`src/rtl/uart_mmio_master.sv`:
```
// -----------------------------------------------------------------------------
// uart_mmio_master
//
// Hardware bus initiator for the UART memory-mapped port. A start request
// copies a block of words from a source region (typically the RX buffer) to a
// destination region (typically the TX buffer), one word at a time, XORing a
// key into the low byte of each word in flight. This gives the UART an
// echo/loopback and self-test path that needs no firmware.
//
// Parameters:
//   RD_LAT  cycles between driving a read address and r_data being valid
//           (0 = combinational read)
//   CNT_W   width of the word-count input
//
// Ports:
//   clk_i        system clock, rising edge
//   rst_i        synchronous, active-high reset
//   start_i      one-cycle transfer request, sampled only in IDLE
//   src_base_i   byte address of the first source word
//   dst_base_i   byte address of the first destination word
//   count_i      number of words to copy (0 = empty transfer)
//   xor_key_i    XORed into bits [7:0] of every written word
//   address_o    bus address to the UART
//   w_data_o     bus write data (holds its last value outside a write)
//   we_o         bus write enable, one cycle per word
//   r_data_i     bus read data from the UART
//   busy_o       high while a transfer is in progress
//   done_o       one-cycle pulse when a transfer completes
// -----------------------------------------------------------------------------
module uart_mmio_master #(
    parameter int RD_LAT = 0,
    parameter int CNT_W  = 4
) (
    input  logic             clk_i,
    input  logic             rst_i,
    input  logic             start_i,
    input  logic [15:0]      src_base_i,
    input  logic [15:0]      dst_base_i,
    input  logic [CNT_W-1:0] count_i,
    input  logic [7:0]       xor_key_i,
    output logic [15:0]      address_o,
    output logic [31:0]      w_data_o,
    output logic             we_o,
    input  logic [31:0]      r_data_i,
    output logic             busy_o,
    output logic             done_o
);

    // The wait counter runs 0..RD_LAT inside RD; keep it at least one bit wide
    // so the RD_LAT=0 build still has a legal vector.
    localparam int WAIT_W = (RD_LAT > 0) ? $clog2(RD_LAT + 1) : 1;
    localparam logic [WAIT_W-1:0] WAIT_LAST = WAIT_W'(RD_LAT);
    localparam logic [WAIT_W-1:0] WAIT_ONE  = WAIT_W'(1);
    localparam logic [CNT_W-1:0]  IDX_ONE   = CNT_W'(1);

    typedef enum logic [1:0] {
        S_IDLE = 2'd0,
        S_RD   = 2'd1,
        S_WR   = 2'd2,
        S_FIN  = 2'd3
    } state_e;

    state_e            state_q, state_d;
    logic [CNT_W-1:0]  idx_q,   idx_d;
    logic [WAIT_W-1:0] wait_q,  wait_d;
    logic [15:0]       src_q,   src_d;
    logic [15:0]       dst_q,   dst_d;
    logic [CNT_W-1:0]  cnt_q,   cnt_d;
    logic [7:0]        key_q,   key_d;
    logic [31:0]       held_q,  held_d;   // word captured on the last RD cycle
    logic [31:0]       wlast_q, wlast_d;  // last word written, driven outside WR

    logic [15:0] word_offset;
    logic [31:0] wr_word;

    // Byte offset of the current word; 16-bit arithmetic gives the required
    // modulo wrap past 16'hFFFF and leaves the base's low two bits untouched.
    assign word_offset = 16'(idx_q) << 2;
    assign wr_word     = {held_q[31:8], held_q[7:0] ^ key_q};

    // -------------------------------------------------------------------------
    // Next-state and output logic
    // -------------------------------------------------------------------------
    always_comb begin
        // NOTE: every signal driven here gets a default first, so no path
        // through the case statement can leave one unassigned and infer a latch.
        state_d   = state_q;
        idx_d     = idx_q;
        wait_d    = wait_q;
        src_d     = src_q;
        dst_d     = dst_q;
        cnt_d     = cnt_q;
        key_d     = key_q;
        held_d    = held_q;
        wlast_d   = wlast_q;
        address_o = 16'h0000;
        w_data_o  = wlast_q;
        we_o      = 1'b0;
        busy_o    = 1'b0;
        done_o    = 1'b0;

        unique case (state_q)
            S_IDLE: begin
                if (start_i) begin
                    // Snapshot the request so later input changes cannot
                    // disturb the running transfer.
                    src_d  = src_base_i;
                    dst_d  = dst_base_i;
                    cnt_d  = count_i;
                    key_d  = xor_key_i;
                    idx_d  = '0;
                    wait_d = '0;
                    state_d = (count_i != '0) ? S_RD : S_FIN;
                end
            end

            S_RD: begin
                busy_o    = 1'b1;
                address_o = src_q + word_offset;
                if (wait_q == WAIT_LAST) begin
                    held_d  = r_data_i;
                    wait_d  = '0;
                    state_d = S_WR;
                end else begin
                    wait_d = wait_q + WAIT_ONE;
                end
            end

            S_WR: begin
                busy_o    = 1'b1;
                we_o      = 1'b1;
                address_o = dst_q + word_offset;
                w_data_o  = wr_word;
                wlast_d   = wr_word;
                if (idx_q + IDX_ONE == cnt_q) begin
                    state_d = S_FIN;
                end else begin
                    idx_d   = idx_q + IDX_ONE;
                    state_d = S_RD;
                end
            end

            S_FIN: begin
                done_o  = 1'b1;
                state_d = S_IDLE;
            end

            default: state_d = S_IDLE;
        endcase
    end

    // -------------------------------------------------------------------------
    // State registers
    // -------------------------------------------------------------------------
    always_ff @(posedge clk_i) begin
        // NOTE: non-blocking assignments here so every register samples the
        // pre-edge value of every other register, regardless of statement order.
        if (rst_i) begin
            state_q <= S_IDLE;
            idx_q   <= '0;
            wait_q  <= '0;
            src_q   <= '0;
            dst_q   <= '0;
            cnt_q   <= '0;
            key_q   <= '0;
            held_q  <= '0;
            wlast_q <= '0;
        end else begin
            state_q <= state_d;
            idx_q   <= idx_d;
            wait_q  <= wait_d;
            src_q   <= src_d;
            dst_q   <= dst_d;
            cnt_q   <= cnt_d;
            key_q   <= key_d;
            held_q  <= held_d;
            wlast_q <= wlast_d;
        end
    end

endmodule

```
`config.mk`:
```
export PLATFORM = asap7
export DESIGN_NAME = uart_mmio_master
export DESIGN_NICKNAME = d
export VERILOG_FILES = /design/src/rtl/uart_mmio_master.sv
export SDC_FILE = /design/constraint.sdc
export NUM_CORES = 1
export LEC_CHECK = 0
export BUFFER_PORTS_ARGS = -buffer_cell BUFx2_ASAP7_75t_R
export CORE_ASPECT_RATIO = 0.9
export CORE_UTILIZATION = 35
export CORNER = TC
export DETAILED_ROUTE_END_ITERATION = 7
export GPL_TIMING_DRIVEN = 0
export SETUP_SLACK_MARGIN = 10.0
export SLEW_MARGIN = 10
export SYNTH_ARGS = -nofsm -noshare
export SYNTH_HDL_FRONTEND = slang
export SYNTH_SLANG_ARGS = --single-unit
```
`constraint.sdc`:
```
# times in ps, capacitances in fF
create_clock -name clk_i -period 400 [get_ports clk_i]
set_clock_uncertainty 5 [all_clocks]
set_input_delay 20 -clock clk_i [delete_from_list [all_inputs] [get_ports clk_i]]
set_output_delay 20 -clock clk_i [all_outputs]
set_load 5 [all_outputs]
```
`asap7_excerpts/config.mk`:
```
# Excerpt of asap7/config.mk
# The design's config.mk overrides what is set with ?=.
export DONT_USE_CELLS          = *x1p*_ASAP7* *xp*_ASAP7*
export DONT_USE_CELLS          += SDF* ICG*
export IO_PLACER_H             ?= M4
export IO_PLACER_V             ?= M5
export PLACE_DENSITY ?= 0.60
export MIN_ROUTING_LAYER       ?= M2
export MIN_CLK_ROUTING_LAYER   ?= M4
export MAX_ROUTING_LAYER       ?= M7
```
`asap7_excerpts/tech.lef`:
```
# Excerpt of asap7/lef/asap7_tech_1x_201209.lef
LAYER M2
  TYPE ROUTING ;
  DIRECTION HORIZONTAL ;
  WIDTH 0.018 ;
  PITCH 0.045 0.036 ;
END M2
LAYER M3
  TYPE ROUTING ;
  DIRECTION VERTICAL ;
  PITCH 0.036 ;
  WIDTH 0.018 ;
END M3
LAYER M4
  TYPE ROUTING ;
  DIRECTION HORIZONTAL ;
  PITCH 0.048 ;
  WIDTH 0.024 ;
END M4
LAYER M5
  TYPE ROUTING ;
  DIRECTION VERTICAL ;
  PITCH 0.048 ;
  WIDTH 0.024 ;
END M5
LAYER M6
  TYPE ROUTING ;
  DIRECTION HORIZONTAL ;
  PITCH 0.064 ;
  WIDTH 0.032 ;
END M6
LAYER M7
  TYPE ROUTING ;
  DIRECTION VERTICAL ;
  PITCH 0.064 ;
  WIDTH 0.032 ;
  TYPE ROUTING ;
  DIRECTION VERTICAL ;
END M7
# Excerpt of asap7/lef/asap7sc7p5t_28_R_1x_220121a.lef
SITE asap7sc7p5t
  CLASS CORE ;
  SIZE 0.054 BY 0.270 ;
END asap7sc7p5t
```
`asap7_excerpts/setRC.tcl`:
```
# Excerpt of asap7/setRC.tcl
# kohm/um and fF/um, for estimates until the routed wires are extracted.
set_layer_rc -layer M2 -resistance 4.62311E-02 -capacitance 1.84542E-01
set_layer_rc -layer M3 -resistance 3.63251E-02 -capacitance 1.53955E-01
set_layer_rc -layer M4 -resistance 2.03083E-02 -capacitance 1.89434E-01
set_layer_rc -layer M5 -resistance 1.93005E-02 -capacitance 1.71593E-01
set_layer_rc -layer M6 -resistance 1.18619E-02 -capacitance 1.76146E-01
set_layer_rc -layer M7 -resistance 1.25311E-02 -capacitance 1.47030E-01
set_wire_rc -signal -resistance 3.23151E-02 -capacitance 1.73323E-01
set_wire_rc -clock -resistance 5.13971E-02 -capacitance 1.44549E-01
```
`asap7_excerpts/cells.lib`:
```
/* Excerpt of the cell library that the flow read, with its values unchanged. It holds, for a
   selection of cell families, the type with the most instances after synthesis (run 1). It also
   covers part of the worst setup path after synthesis (run 1). Delay tables are given for some arcs
   of that path, cut to the rows and columns near its slews and loads. Of an arc's conditions, only
   those that set its delay on the path are kept. The other tables are samples, cut to their first
   index points. All files have the units and conditions of the first. Other cells, attributes and
   tables are omitted. */
/* asap7/lib/NLDM/asap7sc7p5t_INVBUF_RVT_TT_nldm_220122.lib.gz */
library (asap7sc7p5t_INVBUF_RVT_TT_nldm_211120) {
  delay_model : table_lookup;
  capacitive_load_unit (1,ff);
  leakage_power_unit : "1pW";
  time_unit : "1ps";
  voltage_unit : "1V";
  input_threshold_pct_fall : 50;
  input_threshold_pct_rise : 50;
  nom_temperature : 25;
  nom_voltage : 0.7;
  output_threshold_pct_fall : 50;
  output_threshold_pct_rise : 50;
  slew_lower_threshold_pct_fall : 10;
  slew_lower_threshold_pct_rise : 10;
  slew_upper_threshold_pct_fall : 90;
  slew_upper_threshold_pct_rise : 90;
  operating_conditions (PVT_0P7V_25C) {
    process : 1;
    temperature : 25;
    voltage : 0.7;
  }
  lu_table_template (delay_template_7x7_x1) {
    variable_1 : input_net_transition;
    variable_2 : total_output_net_capacitance;
  }
  cell (BUFx6f_ASAP7_75t_R) {
    area : 0.1458;
    pin (Y) {
      direction : output;
      function : "A";
      timing () {
        related_pin : "A";
        timing_sense : positive_unate;
        timing_type : combinational;
        cell_fall (delay_template_7x7_x1) {
          index_1 ("10, 20, 40");
          index_2 ("5.76, 11.52");
          values ( \
            "19.9362, 23.7036", \
            "23.4789, 27.2467", \
            "29.6023, 33.501" \
          );
        }
      }
    }
    pin (A) {
      direction : input;
      capacitance : 1.20287;
    }
  }
}
/* asap7/lib/NLDM/asap7sc7p5t_OA_RVT_TT_nldm_211120.lib.gz */
library (asap7sc7p5t_OA_RVT_TT_nldm_211120) {
  lu_table_template (delay_template_7x7_x1) {
    variable_1 : input_net_transition;
    variable_2 : total_output_net_capacitance;
  }
  power_lut_template (power_template_7x7_x1) {
    variable_1 : input_transition_time;
    variable_2 : total_output_net_capacitance;
  }
  cell (OA211x2_ASAP7_75t_R) {
    area : 0.11664;
    leakage_power () {
      value : 158.446;
    }
    pin (Y) {
      direction : output;
      function : "(A1 * B * C) + (A2 * B * C)";
      internal_power () {
        related_pin : "C";
        when : "(!A1 * A2 * B)";
        rise_power (power_template_7x7_x1) {
          index_1 ("5, 10, 20");
          index_2 ("1.44, 2.88");
          values ( \
            "0.182451, 0.188444", \
            "0.18054, 0.186668", \
            "0.179179, 0.184837" \
          );
        }
      }
    }
    pin (A1) {
      direction : input;
      capacitance : 0.488092;
    }
    pin (A2) {
      direction : input;
      capacitance : 0.516908;
    }
    pin (B) {
      direction : input;
      capacitance : 0.393812;
    }
    pin (C) {
      direction : input;
      capacitance : 0.404454;
    }
  }
  cell (OAI21x1_ASAP7_75t_R) {
    area : 0.11664;
    pin (Y) {
      direction : output;
      function : "(!A1 * !A2) + (!B)";
      timing () {
        related_pin : "B";
        timing_sense : negative_unate;
        timing_type : combinational;
        when : "(!A1 * A2)";
        cell_rise (delay_template_7x7_x1) {
          index_1 ("10, 20, 40");
          index_2 ("1.44, 2.88");
          values ( \
            "9.22537, 12.1412", \
            "12.2765, 15.8883", \
            "16.5399, 21.5145" \
          );
        }
      }
    }
    pin (A1) {
      direction : input;
      capacitance : 1.1124;
    }
    pin (A2) {
      direction : input;
      capacitance : 0.952497;
    }
    pin (B) {
      direction : input;
      capacitance : 1.25069;
    }
  }
}
/* asap7/lib/NLDM/asap7sc7p5t_SEQ_RVT_TT_nldm_220123.lib */
library (asap7sc7p5t_SEQ_RVT_TT_nldm_220123) {
  power_lut_template (passive_power_template_7x1) {
    variable_1 : input_transition_time;
  }
  cell (DFFHQNx1_ASAP7_75t_R) {
    area : 0.2916;
    leakage_power () {
      value : 229.737;
    }
    pin (QN) {
      direction : output;
      function : "IQN";
    }
    pin (CLK) {
      direction : input;
      capacitance : 0.474736;
      internal_power () {
        when : "(!D * !QN)";
        fall_power (passive_power_template_7x1) {
          index_1 ("5, 10, 20");
          values ( \
            "0.573837, 0.570405, 0.564506" \
          );
        }
      }
    }
    pin (D) {
      direction : input;
      capacitance : 0.558822;
    }
    ff (IQN,IQNN) {
      clocked_on : "CLK";
      next_state : "!D";
    }
  }
}
/* asap7/lib/NLDM/asap7sc7p5t_SIMPLE_RVT_TT_nldm_211120.lib.gz */
library (asap7sc7p5t_SIMPLE_RVT_TT_nldm_211120) {
  lu_table_template (delay_template_7x7_x1) {
    variable_1 : input_net_transition;
    variable_2 : total_output_net_capacitance;
  }
  cell (MAJx2_ASAP7_75t_R) {
    area : 0.13122;
    pin (Y) {
      direction : output;
      function : "(A * B) + (A * C) + (B * C)";
      timing () {
        related_pin : "C";
        timing_sense : positive_unate;
        timing_type : combinational;
        when : "(A * !B)";
        cell_rise (delay_template_7x7_x1) {
          index_1 ("10, 20, 40, 80");
          index_2 ("2.88, 5.76");
          values ( \
            "28.1007, 34.5283", \
            "30.6036, 37.0249", \
            "34.9184, 41.3826", \
            "41.3613, 47.9161" \
          );
        }
      }
    }
    pin (A) {
      direction : input;
      capacitance : 0.597618;
    }
    pin (B) {
      direction : input;
      capacitance : 1.12771;
    }
    pin (C) {
      direction : input;
      capacitance : 0.95901;
    }
  }
  cell (NAND2x1_ASAP7_75t_R) {
    area : 0.08748;
    leakage_power () {
      value : 91.2355;
    }
    pin (Y) {
      direction : output;
      function : "(!A) + (!B)";
    }
    pin (A) {
      direction : input;
      capacitance : 0.990183;
    }
    pin (B) {
      direction : input;
      capacitance : 0.990331;
    }
  }
  cell (OR4x1_ASAP7_75t_R) {
    area : 0.10206;
    pin (Y) {
      direction : output;
      function : "(A) + (B) + (C) + (D)";
      timing () {
        related_pin : "C";
        timing_sense : positive_unate;
        timing_type : combinational;
        cell_fall (delay_template_7x7_x1) {
          index_1 ("10, 20");
          index_2 ("0.72, 1.44");
          values ( \
            "37.0221, 41.0928", \
            "39.0437, 43.1296" \
          );
        }
      }
    }
    pin (A) {
      direction : input;
      capacitance : 0.596175;
    }
    pin (B) {
      direction : input;
      capacitance : 0.551855;
    }
    pin (C) {
      direction : input;
      capacitance : 0.547777;
    }
    pin (D) {
      direction : input;
      capacitance : 0.567232;
    }
  }
}
```
-- Use of the excerpt's cells after synthesis (run 1)
- instances and area (library cell ; count ; area of all instances (µm²)):
    DFFHQNx1 ; 114 ; 33.242
    NAND2x1 ; 93 ; 8.136
    OA211x2 ; 81 ; 9.448
    OAI21x1 ; 6 ; 0.700
    OR4x1 ; 6 ; 0.612
    MAJx2 ; 3 ; 0.394
    BUFx6f ; 2 ; 0.292
    other types (28) ; 258 ; 25.121
    total ; 563 ; 77.945

-- Worst setup path after synthesis (run 1), arc by arc
No wires, ideal clock.
- path kind: reg-to-output
- clock arrival at the launching flip-flop: 0.0 ps
- arc by arc (library cell ; timing arc ; edges ; slew at the input (ps) ; fanout ; load capacitance (fF) ; cell delay (ps) ; output arrival (ps)):
    DFFHQNx1 ; CLK->QN ; rise->rise ; 0.0 ; 4 ; 3.27 ; 59.8 ; 59.8
    INVx2 ; A->Y ; rise->fall ; 40.3 ; 2 ; 1.76 ; 13.7 ; 73.4
    BUFx6f ; A->Y ; fall->fall ; 14.9 ; 10 ; 6.39 ; 22.1 ; 95.5
    OR4x1 ; C->Y ; fall->fall ; 12.0 ; 1 ; 1.25 ; 40.4 ; 135.9
    OAI21x1 ; B->Y ; fall->rise ; 18.0 ; 2 ; 1.93 ; 12.8 ; 148.8
    MAJx2 ; C->Y ; rise->rise ; 26.7 ; 7 ; 4.58 ; 35.8 ; 184.6
    OA211x2 ; A2->Y ; rise->rise ; 26.2 ; 1 ; 1.20 ; 31.0 ; 215.6
    BUFx6f ; A->Y ; rise->rise ; 13.5 ; 6 ; 4.44 ; 18.9 ; 234.5
    AO221x1 ; B1->Y ; rise->rise ; 10.9 ; 1 ; 0.58 ; 24.1 ; 258.6
    AND3x2 ; C->Y ; rise->rise ; 13.1 ; 1 ; 5.00 ; 39.4 ; 298.0
- data arrival time: 298.0 ps
- required time: 375.0 ps
- path slack: 77.0 ps

==> flow_summary.json, run 1 <==
{
  "hold_path.class": "in -> reg",
  "startpoint_type": "flip-flop",
  "drive_gt1_frac": 0.656,
  "p_seq_frac": 0.360,
  "initial_core_util": 0.355,
  "syn_nets": 642,
  "root_buffer": "BUFx4",
  "ir_drop_mv": 3.38,
  "gp_congestion": 0.565,
  "clock_path_buffers": 2,
  "violations": "negative setup slack",
  "ant_nets": 0,
  "synth-seq-cells": 114,
  "synth_top_area_cell": "DFFHQNx1",
  "cts_tree": "done",
  "fmax_mhz": 2290,
  "critPathTopFamily": "buffers and inverters",
  "power_density_mw_per_mm2": 9400,
  "layout_min_cycle_time_ps": 436,
  "cts-buffers-inserted": 17,
  "yosys_warnings": 1,
  "p_leak_nw": 113,
  "synth_top_area_frac": 0.426,
  "insertion_delay_ps": 84,
  "setup_violations": 12,
  "required_ps": 375,
  "grt_max_degree": 20,
  "syn_area_per_cell_um2": 0.138,
  "overflow": 0,
  "synth_area_um2": 77.9,
  "num_antenna_cells": 0,
  "fp.dieH_um": 16.2,
  "dieArea_um2": 286,
  "fp.dieW_um": 17.7,
  "slowest_stage": "DFFHQNx1",
  "synth_area_leaders": "DFFHQNx1 (43%), OA211x2 (12%), NAND2x1 (10%), AND2x2 (5.2%), AOI21x1 (4.9%)",
  "ys_seq_area_frac": 0.426,
  "grt_setup_unrepaired": "yes",
  "finalCritPeriodShare": 1.09,
  "nets": 1037,
  "layout_setup_ws_ps": -36.5,
  "final_core_util": 0.533,
  "grt.total_usage": 0.0902,
  "p_comb_frac": 0.224,
  "outcome": "finished with violations",
  "stdcell_count": 1075,
  "vias": 6963,
  "grt_pass1_vias": 6552,
  "dp_cells": 796,
  "vias_per_cell": 6.48,
  "worstPathArrival_ps": 411,
  "post-dp-hpwl_mm": 1.48,
  "wl_per_cell_um": 2.00,
  "synthCells": 563,
  "clk_pin_slew_ps": 16,
  "slew_headroom": 0.804,
  "p_int_mw": 0.779,
  "drv_cap": 0,
  "grt_first_pass_wirelength_mm": 3.28,
  "ios": 130,
  "p_sw_frac": 0.293,
  "layout_common_cells": "BUFx2 (393), DFFHQNx1 (114), NAND2x1 (92)",
  "worstMarginPinSlew_ps": 62.8,
  "switchingPower_mw": 0.323,
  "path_buf_inv": 4,
  "wirelength_mm": 2.15,
  "end_kind": "primary output",
  "cp_max_fo": 10,
  "port_buffers": 129,
  "dr.pass1.iters": 4,
  "final_common_cell": "BUFx2",
  "slowest_delay_ps": 64,
  "slew_viol_final": 0,
  "std_cell_rows": 52,
  "critical_path_class": "reg -> out",
  "clockPowerShare": 0.416,
  "area_growth_pct": 50.5,
  "path_cells": "INVx2, BUFx3, AO21x1, OAI21x1, MAJx2, OA211x2, BUFx6f, XOR2x2, AND2x2, BUFx2",
  "ys_types": 35,
  "htreeDepth": 4,
  "cts.sinks": 114,
  "drt_iter0_drc": 153,
  "drcViolationCount": 0,
  "core_um2": 220,
  "hold_viol": 0
}
==> worst min-delay path: cells and delay by family <==
kind / cells / cell delay (ps)
compound gates: 1 / 29
buf+inv: 4 / 67
==> cell type report <==
cell class | instances | area (um^2)
fill | 1150 | 103
clock inverter | 12 | 3.11
sequential | 114 | 33.2
inverter | 13 | 0.612
timing repair buffer | 377 | 28.2
tap | 104 | 3.03
clock buffer | 20 | 4.68
multi-input combinational | 387 | 40.4
buffer | 48 | 3.99
==> layer usage <==
metal / routed length [um] / GRT usage
M5: 83 / 0.0342
M7: 0 / 0
M2: 888 / 0.205
M4: 154 / 0.0255
M6: 0 / 0
M3: 1020 / 0.176
==> power groups by stage <==
stage          Clock [mW]  Sequential (mW)  Combinational, mW
5_1_grt             0.473            0.398              0.258
6_report            0.459            0.397              0.247
2_1_floorplan           0            0.404              0.149
4_1_cts             0.461            0.397              0.232
3_5_place_dp            0            0.407              0.195
3_3_place_gp            0            0.407              0.193
==> sequential cells by signal, indices dropped and copies added (netlist names) <==
| name | cells |
|---|---|
| held_q | 32 |
| wlast_q | 32 |
| dst_q | 16 |
| src_q | 16 |
| key_q | 8 |
| cnt_q | 4 |
| idx_q | 4 |
| state_q | 2 |
==> per-stage QoR <==
step                hold WS [ps]  TNS (ps)  area [um^2]  power, mW  setup slack (ps)
CTS                        -37.9      -327          112       1.09             -36.2
global route                8.31      -523          117       1.13             -49.4
detailed placement          34.5         0         90.4      0.602              40.9
global placement            33.9         0         90.4      0.600              44.4
floorplan                   9.71         0         77.9      0.553              77.0
finish                      12.9      -375          117       1.10             -36.5
==> logic make-up after synthesis <==
logic type / count (synthesis) / synth area share
compound gates: 156 / 0.230
xor+xnor: 24 / 0.0496
buf+inv: 62 / 0.0561
fa+ha+maj: 3 / 0.00505
simple gates: 204 / 0.233
flops: 114 / 0.426
==> synthesized netlist by cell type, drive strengths merged <==
| master | n |
|---|---|
| AOI22 | 2 |
| AO32 | 3 |
| XOR2 | 11 |
| AND2 | 46 |
| NAND2 | 93 |
| OR2 | 6 |
| OR4 | 6 |
| XNOR2 | 13 |
| NAND3 | 1 |
| INV | 13 |
| AO22 | 1 |
| OAI22 | 2 |
| NOR3 | 1 |
| MAJ | 3 |
| OA211 | 81 |
| OA31 | 1 |
| BUF | 49 |
| NOR2 | 4 |
| OA21 | 13 |
| AND3 | 39 |
| OAI21 | 6 |
| AO221 | 1 |
| DFFHQN | 114 |
| AND4 | 2 |
| AOI21 | 33 |
| AO21 | 13 |
| OR5 | 1 |
| OR3 | 5 |
==> what timing repair did <==
action                                  4_1_cts  5_1_grt
gates resized for setup                      30        8
hold buffers                                168       68
endpoints found under the hold margin        79       24
pin swaps                                     6        1
endpoints found under the setup margin       31       31
setup buffers                                11        1
==> worst paths after layout <==
path | from | end | slack, ps | cells past startpoint
worst min-delay path | r_data_i[2] | held_q[2] | 13 | 5
worst max-delay path | state_q[1] | address_o[9] | -36 | 10
worst max register to register | state_q[0] | src_q[4] | 60 | 9
worst min register to register | wlast_q[25] | wlast_q[25] | 62 | 2
No activity file was read; power rests on OpenSTA's default activity.
==> run 2, diff against run 1 <==
- clock period: 400 -> 420 ps (I/O delays scaled with it)
==> run 2 against run 1 <==
  * The flow still finishes with violations (negative setup slack)
  * Sequential share of layout area is essentially flat
  * Via count grew 0.65%
  * Critical path depth is the same
  * Design area is essentially flat
  * Worst hold slack gained 1.2 ps
  * Critical endpoint unchanged
==> flow_summary.json, run 2 (synthesis gave the netlist of run 1 again) <==
{
  "layout_setup_ws_ps": -18.0,
  "wirelength_mm": 2.15,
  "min_from": "r_data_i[2]",
  "layout_common_cells": "BUFx2 (396), DFFHQNx1 (114), NAND2x1 (92)",
  "setup_violations": 12,
  "area_growth_pct": 50.4,
  "worstPathArrival_ps": 412,
  "power_density_mw_per_mm2": 8950,
  "htreeDepth": 4,
  "critical_path_class": "reg -> out",
  "min_path_cells": 5,
  "grt_setup_unrepaired": "yes",
  "hold_viol": 0,
  "ios": 130,
  "cts.sinks": 114,
  "reg2reg_from": "state_q[0]",
  "core_um2": 220,
  "finalCritPeriodShare": 1.04,
  "outcome": "finished with violations",
  "insertion_delay_ps": 84,
  "fp.dieH_um": 16.2,
  "nFillCells": 1148,
  "gp_congestion": 0.565,
  "cts-buffers-inserted": 17,
  "drcViolationCount": 0,
  "cts_tree": "done",
  "hold_slack_ps": 14.0,
  "stdcell_count": 1075,
  "fp.dieW_um": 17.7,
  "grt_first_pass_wirelength_mm": 3.30,
  "clock_path_buffers": 2,
  "grt_pass1_vias": 6553,
  "port_buffers": 129,
  "drive_gt1_frac": 0.656,
  "clk_pin_slew_ps": 16,
  "grt.total_usage": 0.0907,
  "dp_cells": 796,
  "violations": "negative setup slack",
  "fmax_mhz": 2280,
  "hold_end": "held_q[2]",
  "drv_cap": 0,
  "rr_worst_depth": 9,
  "final_core_util": 0.533,
  "hold_path.class": "in -> reg",
  "rrSetupSlack_ps": 79,
  "worstMarginPinSlew_ps": 71.7,
  "slew_headroom": 0.776,
  "timing.rr.end": "src_q[4]",
  "cp_max_fo": 10,
  "initial_core_util": 0.355,
  "std_cell_rows": 52,
  "wl_m3_mm": 1.02,
  "vias_per_cell": 6.52,
  "required_ps": 394,
  "multi_input_area_um2": 40.4,
  "final_common_cell": "BUFx2",
  "largestRegisters": "held_q: 32 flops, wlast_q: 32 flops",
  "post-dp-hpwl_mm": 1.48,
  "m2_length_um": 879,
  "p_leak_nw": 112,
  "vias": 7008,
  "dr.pass1.iters": 4,
  "slew_viol_final": 0,
  "grt_max_degree": 17,
  "ir_drop_mv": 3.21,
  "dr_wl_m4_um": 164,
  "num_antenna_cells": 0,
  "ant_nets": 0,
  "root_buffer": "BUFx4",
  "post-place-ws_ps": 59.9,
  "drt_iter0_drc": 155,
  "register_area_um2": 33.2,
  "layout_min_cycle_time_ps": 438,
  "dieArea_um2": 286,
  "wl_per_cell_um": 2.00,
  "startpoint_type": "flip-flop",
  "nets": 1037,
  "end_kind": "primary output",
  "setup_tns_ps": -142,
  "overflow": 0
}
==> run 2: cell count changes in the layout (fill, tap and decap cells not counted) <==
cell	before	now
BUFx4f	3	2
BUFx2	393	396
BUFx3	17	15
==> run 2: metal layers <==
metal | vias up | global-route usage | part of all wire
M5 | 0 | 0.0330 | 0.041
M4 | 98 | 0.0250 | 0.076
M6 | 0 | 0 | 0
M3 | 394 | 0.178 | 0.47
M2 | 3771 | 0.207 | 0.41
M1 | 2745 | - | -
M7 | - | 0 | 0
==> run 2: layout make-up <==
type | instances | area share
Multi-Input combinational cell | 387 | 0.345
Sequential cell | 114 | 0.284
Timing Repair Buffer | 377 | 0.241
Clock buffer | 20 | 0.0399
Buffer | 48 | 0.0335
Clock inverter | 12 | 0.0265
Tap cell | 104 | 0.0259
Inverter | 13 | 0.00522
==> run 2: where the power goes <==
part           leakage, nW  switching (mW)  internal [mW]
Combinational         77.8           0.110          0.125
Sequential            25.6          0.0197          0.358
Clock                 9.01           0.178          0.259
Total                  112           0.307          0.742
==> run 2: worst max-delay path by stage <==
stage	slack (ps)	to	startpoint
after global routing	-31	address_o[9]	state_q[1]
final	-18	address_o[9]	state_q[1]
after global placement	63	address_o[9]	state_q[1]
after CTS	-17	address_o[9]	state_q[1]
after detailed placement	60	address_o[9]	state_q[1]
after floorplan	96	address_o[10]	state_q[0]
==> run 2: what timing repair did <==
action | 4_1_cts | 5_1_grt
resized for setup | 29 | 5
setup buffers | 11 | 1
hold endpoints to repair | 79 | 23
hold buffers | 171 | 65
setup endpoints to repair | 13 | 15
pin swaps | 6 | 1
==> run 2: critical path, cell delays in order (launching register included) <==
cell and delay (ps):
DFFHQNx1 64, INVx2 18, BUFx3 30, AO21x1 25, OAI21x1 16, MAJx2 38, OA211x2 37, BUFx6f 21
XOR2x2 32, AND2x2 19, BUFx2 27
==> run 2: stage by stage <==
step                instance area [um^2]  total power, mW
finish                               117             1.05
global route                         117             1.07
CTS                                  112             1.04
detailed placement                  90.4            0.573
global placement                    90.4            0.572
floorplan                           77.9            0.527
==> run 3, diff against run 2 <==
- ABC_AREA: not set -> 1
- GPL_TIMING_DRIVEN: 0 -> not set
==> run 3 against run 2 <==
  * Setup slack improved by 4.5 ps
  * The run still ends with negative setup slack unresolved
  * Global-route usage decreased by 1.5 points
  * Via count decreased by 7.7%
  * Register-to-register slack improved by 13 ps
  * Design area about the same
  * Routed wire length decreased by 15%
  * Utilization decreased by 2.5 points
  * Count of clock-buffer cells in the layout increased by 5
  * Fmax increased by 1.0%
  * Synthesized cell count increased by 14%
  * Critical path type unchanged
  * Power decreased by 0.18%
  * Critical endpoint is now address_o[12]
==> flow_summary.json, run 3 <==
{
  "outcome": "finished with violations",
  "violations": "negative setup slack",
  "gp_congestion": 0.544,
  "dr.pass1.iters": 4,
  "setup_tns_ps": -103,
  "layout_setup_ws_ps": -13.5,
  "power_density_mw_per_mm2": 8940,
  "ios": 130,
  "root_buffer": "BUFx4",
  "synth_area_um2": 82.2,
  "path_cells": "BUFx6f, NOR3x1, OAI21x1, NAND2x1, NOR2x1, AOI21x1, BUFx3, BUFx6f, OAI21x1, AOI21x1, BUFx3",
  "dr_wl_m4_um": 136,
  "grt_first_pass_wirelength_mm": 2.97,
  "nFillCells": 1197,
  "hold_viol": 0,
  "vias": 6469,
  "end_kind": "primary output",
  "htreeDepth": 4,
  "async_flop_share": 0,
  "hold_path.class": "in -> reg",
  "synth_top_area_frac": 0.404,
  "synth_xor_area_frac": 0.0293,
  "m2_length_um": 775,
  "synthCells": 643,
  "ys_seq_area_frac": 0.404,
  "drcViolationCount": 0,
  "fp.dieH_um": 16.5,
  "worstPathArrival_ps": 407,
  "critPathTopFamily": "buffers and inverters",
  "p_leak_nw": 118,
  "area_growth_pct": 42.5,
  "post-dp-hpwl_mm": 1.22,
  "stdcell_count": 1094,
  "wirelength_mm": 1.84,
  "grt.total_usage": 0.0761,
  "clock_path_buffers": 2,
  "ant_nets": 0,
  "insertion_delay_ps": 82,
  "slew_viol_final": 0,
  "synth_simple_gate_area_frac": 0.235,
  "cts-buffers-inserted": 17,
  "setup_violations": 10,
  "synth_comb_area_leader": "compound AO/OA/AOI/OAI gates",
  "yosysMostFrequentCell": "DFFHQNx1",
  "synth_area_leaders": "DFFHQNx1 (40%), OA21x2 (7.6%), NOR2x1 (7.4%), AO21x1 (6.8%), AND2x2 (6.5%)",
  "synth_top_area_cell": "DFFHQNx1",
  "startpoint_type": "flip-flop",
  "std_cell_rows": 53,
  "slew_headroom": 0.565,
  "grt_setup_unrepaired": "yes",
  "core_um2": 230,
  "grt_pass1_vias": 6356,
  "worstMarginPinSlew_ps": 139,
  "ys_types": 27,
  "cts_tree": "done",
  "path_buf_inv": 4,
  "dieArea_um2": 300,
  "wl_m3_um": 843,
  "layout_common_cells": "BUFx2 (299), DFFHQNx1 (112), NOR2x1 (68)",
  "yosys_warnings": 1,
  "yosys-top-cells-count": "DFFHQNx1 (114), NOR2x1 (70), AO21x1 (64)",
  "required_ps": 394,
  "fp.dieW_um": 18.2,
  "wl_per_cell_um": 1.68,
  "largestRegisters": "held_q: 32 flops, wlast_q: 32 flops",
  "synth_compound_area_frac": 0.248,
  "drv_cap": 0,
  "synthFlopType": "DFFHQNx1",
  "finalCritPeriodShare": 1.03,
  "clk_pin_slew_ps": 14,
  "layout_min_cycle_time_ps": 433,
  "synth_adder_area_share": 0,
  "slowest_delay_ps": 77,
  "final_core_util": 0.509,
  "nets": 1055,
  "fmax_mhz": 2310,
  "synth-seq-cells": 114,
  "cp_max_fo": 6,
  "port_buffers": 129,
  "grt_max_degree": 41,
  "dp_cells": 849,
  "vias_per_cell": 5.91,
  "slowest_stage": "DFFHQNx2",
  "final_common_cell": "BUFx2",
  "overflow": 0,
  "drt_iter0_drc": 105,
  "initial_core_util": 0.357,
  "drive_gt1_frac": 0.583,
  "syn_nets": 722,
  "post-place-ws_ps": 9.09,
  "critical_path_class": "reg -> out",
  "syn_area_per_cell_um2": 0.128,
  "cts.sinks": 114,
  "num_antenna_cells": 0,
  "ir_drop_mv": 4.18
}
## run 3: cell count changes in the layout (fill, tap and decap cells not counted), moves of 20 or more
cell / before / now
BUFx3: 15 / 37
NOR2x1: 4 / 68
INVx1: 10 / 60
OA211x2: 81 / 26
AO21x1: 12 / 63
AND3x1: 38 / 5
BUFx2: 396 / 299
OAI21x1: 6 / 26
NAND2x1: 92 / 30
OA21x2: 13 / 61
## run 3: worst min-delay path, stage by stage
cell and delay (ps):
BUFx2 13, BUFx2 16, OR4x1 15, OA211x2 22
## run 3: what timing repair did
item / 4_1_cts / 5_1_grt
endpoints found under the hold margin: 79 / 4
hold buffers: 179 / 4
resized for setup: 37 / 14
pin swaps: 17 / 13
endpoints found under the setup margin: 33 / 31
setup buffers: 20 / 9
gates cloned: 2 / 0
## run 3: per-layer routing
metal,up-vias,part of all wire,global-route usage
M7,-,0,0
M6,0,0,0
M5,0,0.045,0.0288
M4,90,0.074,0.0283
M3,242,0.46,0.143
M2,3365,0.42,0.175
M1,2772,-,-
## run 3: cells by family after synthesis
| family | count (synthesis) |
|---|---|
| buffers and inverters | 111 |
| AND/OR/NAND/NOR | 205 |
| flip-flops | 114 |
| XOR/XNOR | 15 |
| AO/OA/AOI/OAI | 198 |
## run 3: cell type report
| class | instances | area, um^2 | share of cell area |
|---|---|---|---|
| clock inverters | 6 | 0.510 | 0.00436 |
| inverters | 66 | 3.11 | 0.0265 |
| repair inverters | 2 | 0.146 | 0.00125 |
| multi-input cells | 418 | 42.6 | 0.364 |
| flip-flops and latches | 114 | 33.3 | 0.284 |
| repair buffers | 357 | 28.3 | 0.242 |
| well taps | 106 | 3.09 | 0.0264 |
| clock buffers | 25 | 6.08 | 0.0519 |
## run 3: final timing paths
| kind | endpoint | depth (start not counted) | slack [ps] | startpoint |
|---|---|---|---|---|
| max reg2reg | held_q[2] | 9 | 92 | state_q[1] |
| max | address_o[12] | 11 | -13 | state_q[1] |
| min | src_q[15] | 4 | 2 | src_base_i[15] |
| min reg2reg | dst_q[1] | 2 | 70 | dst_q[1] |
## run 3: where the power goes
group	total, mW	leakage, nW	internal [mW]	switching (mW)
clock network	0.460	9.95	0.315	0.144
logic	0.223	82.3	0.115	0.107
registers	0.365	25.6	0.353	0.0121
## run 3: through the flow
step	hold slack, ps	cell area [um^2]	power (mW)
2_1_floorplan	13.4	82.2	0.519
3_3_place_gp	40.5	92.6	0.549
3_5_place_dp	40.3	92.6	0.549
4_1_cts	0.244	115	1.05
5_1_grt	0.103	117	1.08
6_report	2.41	117	1.05
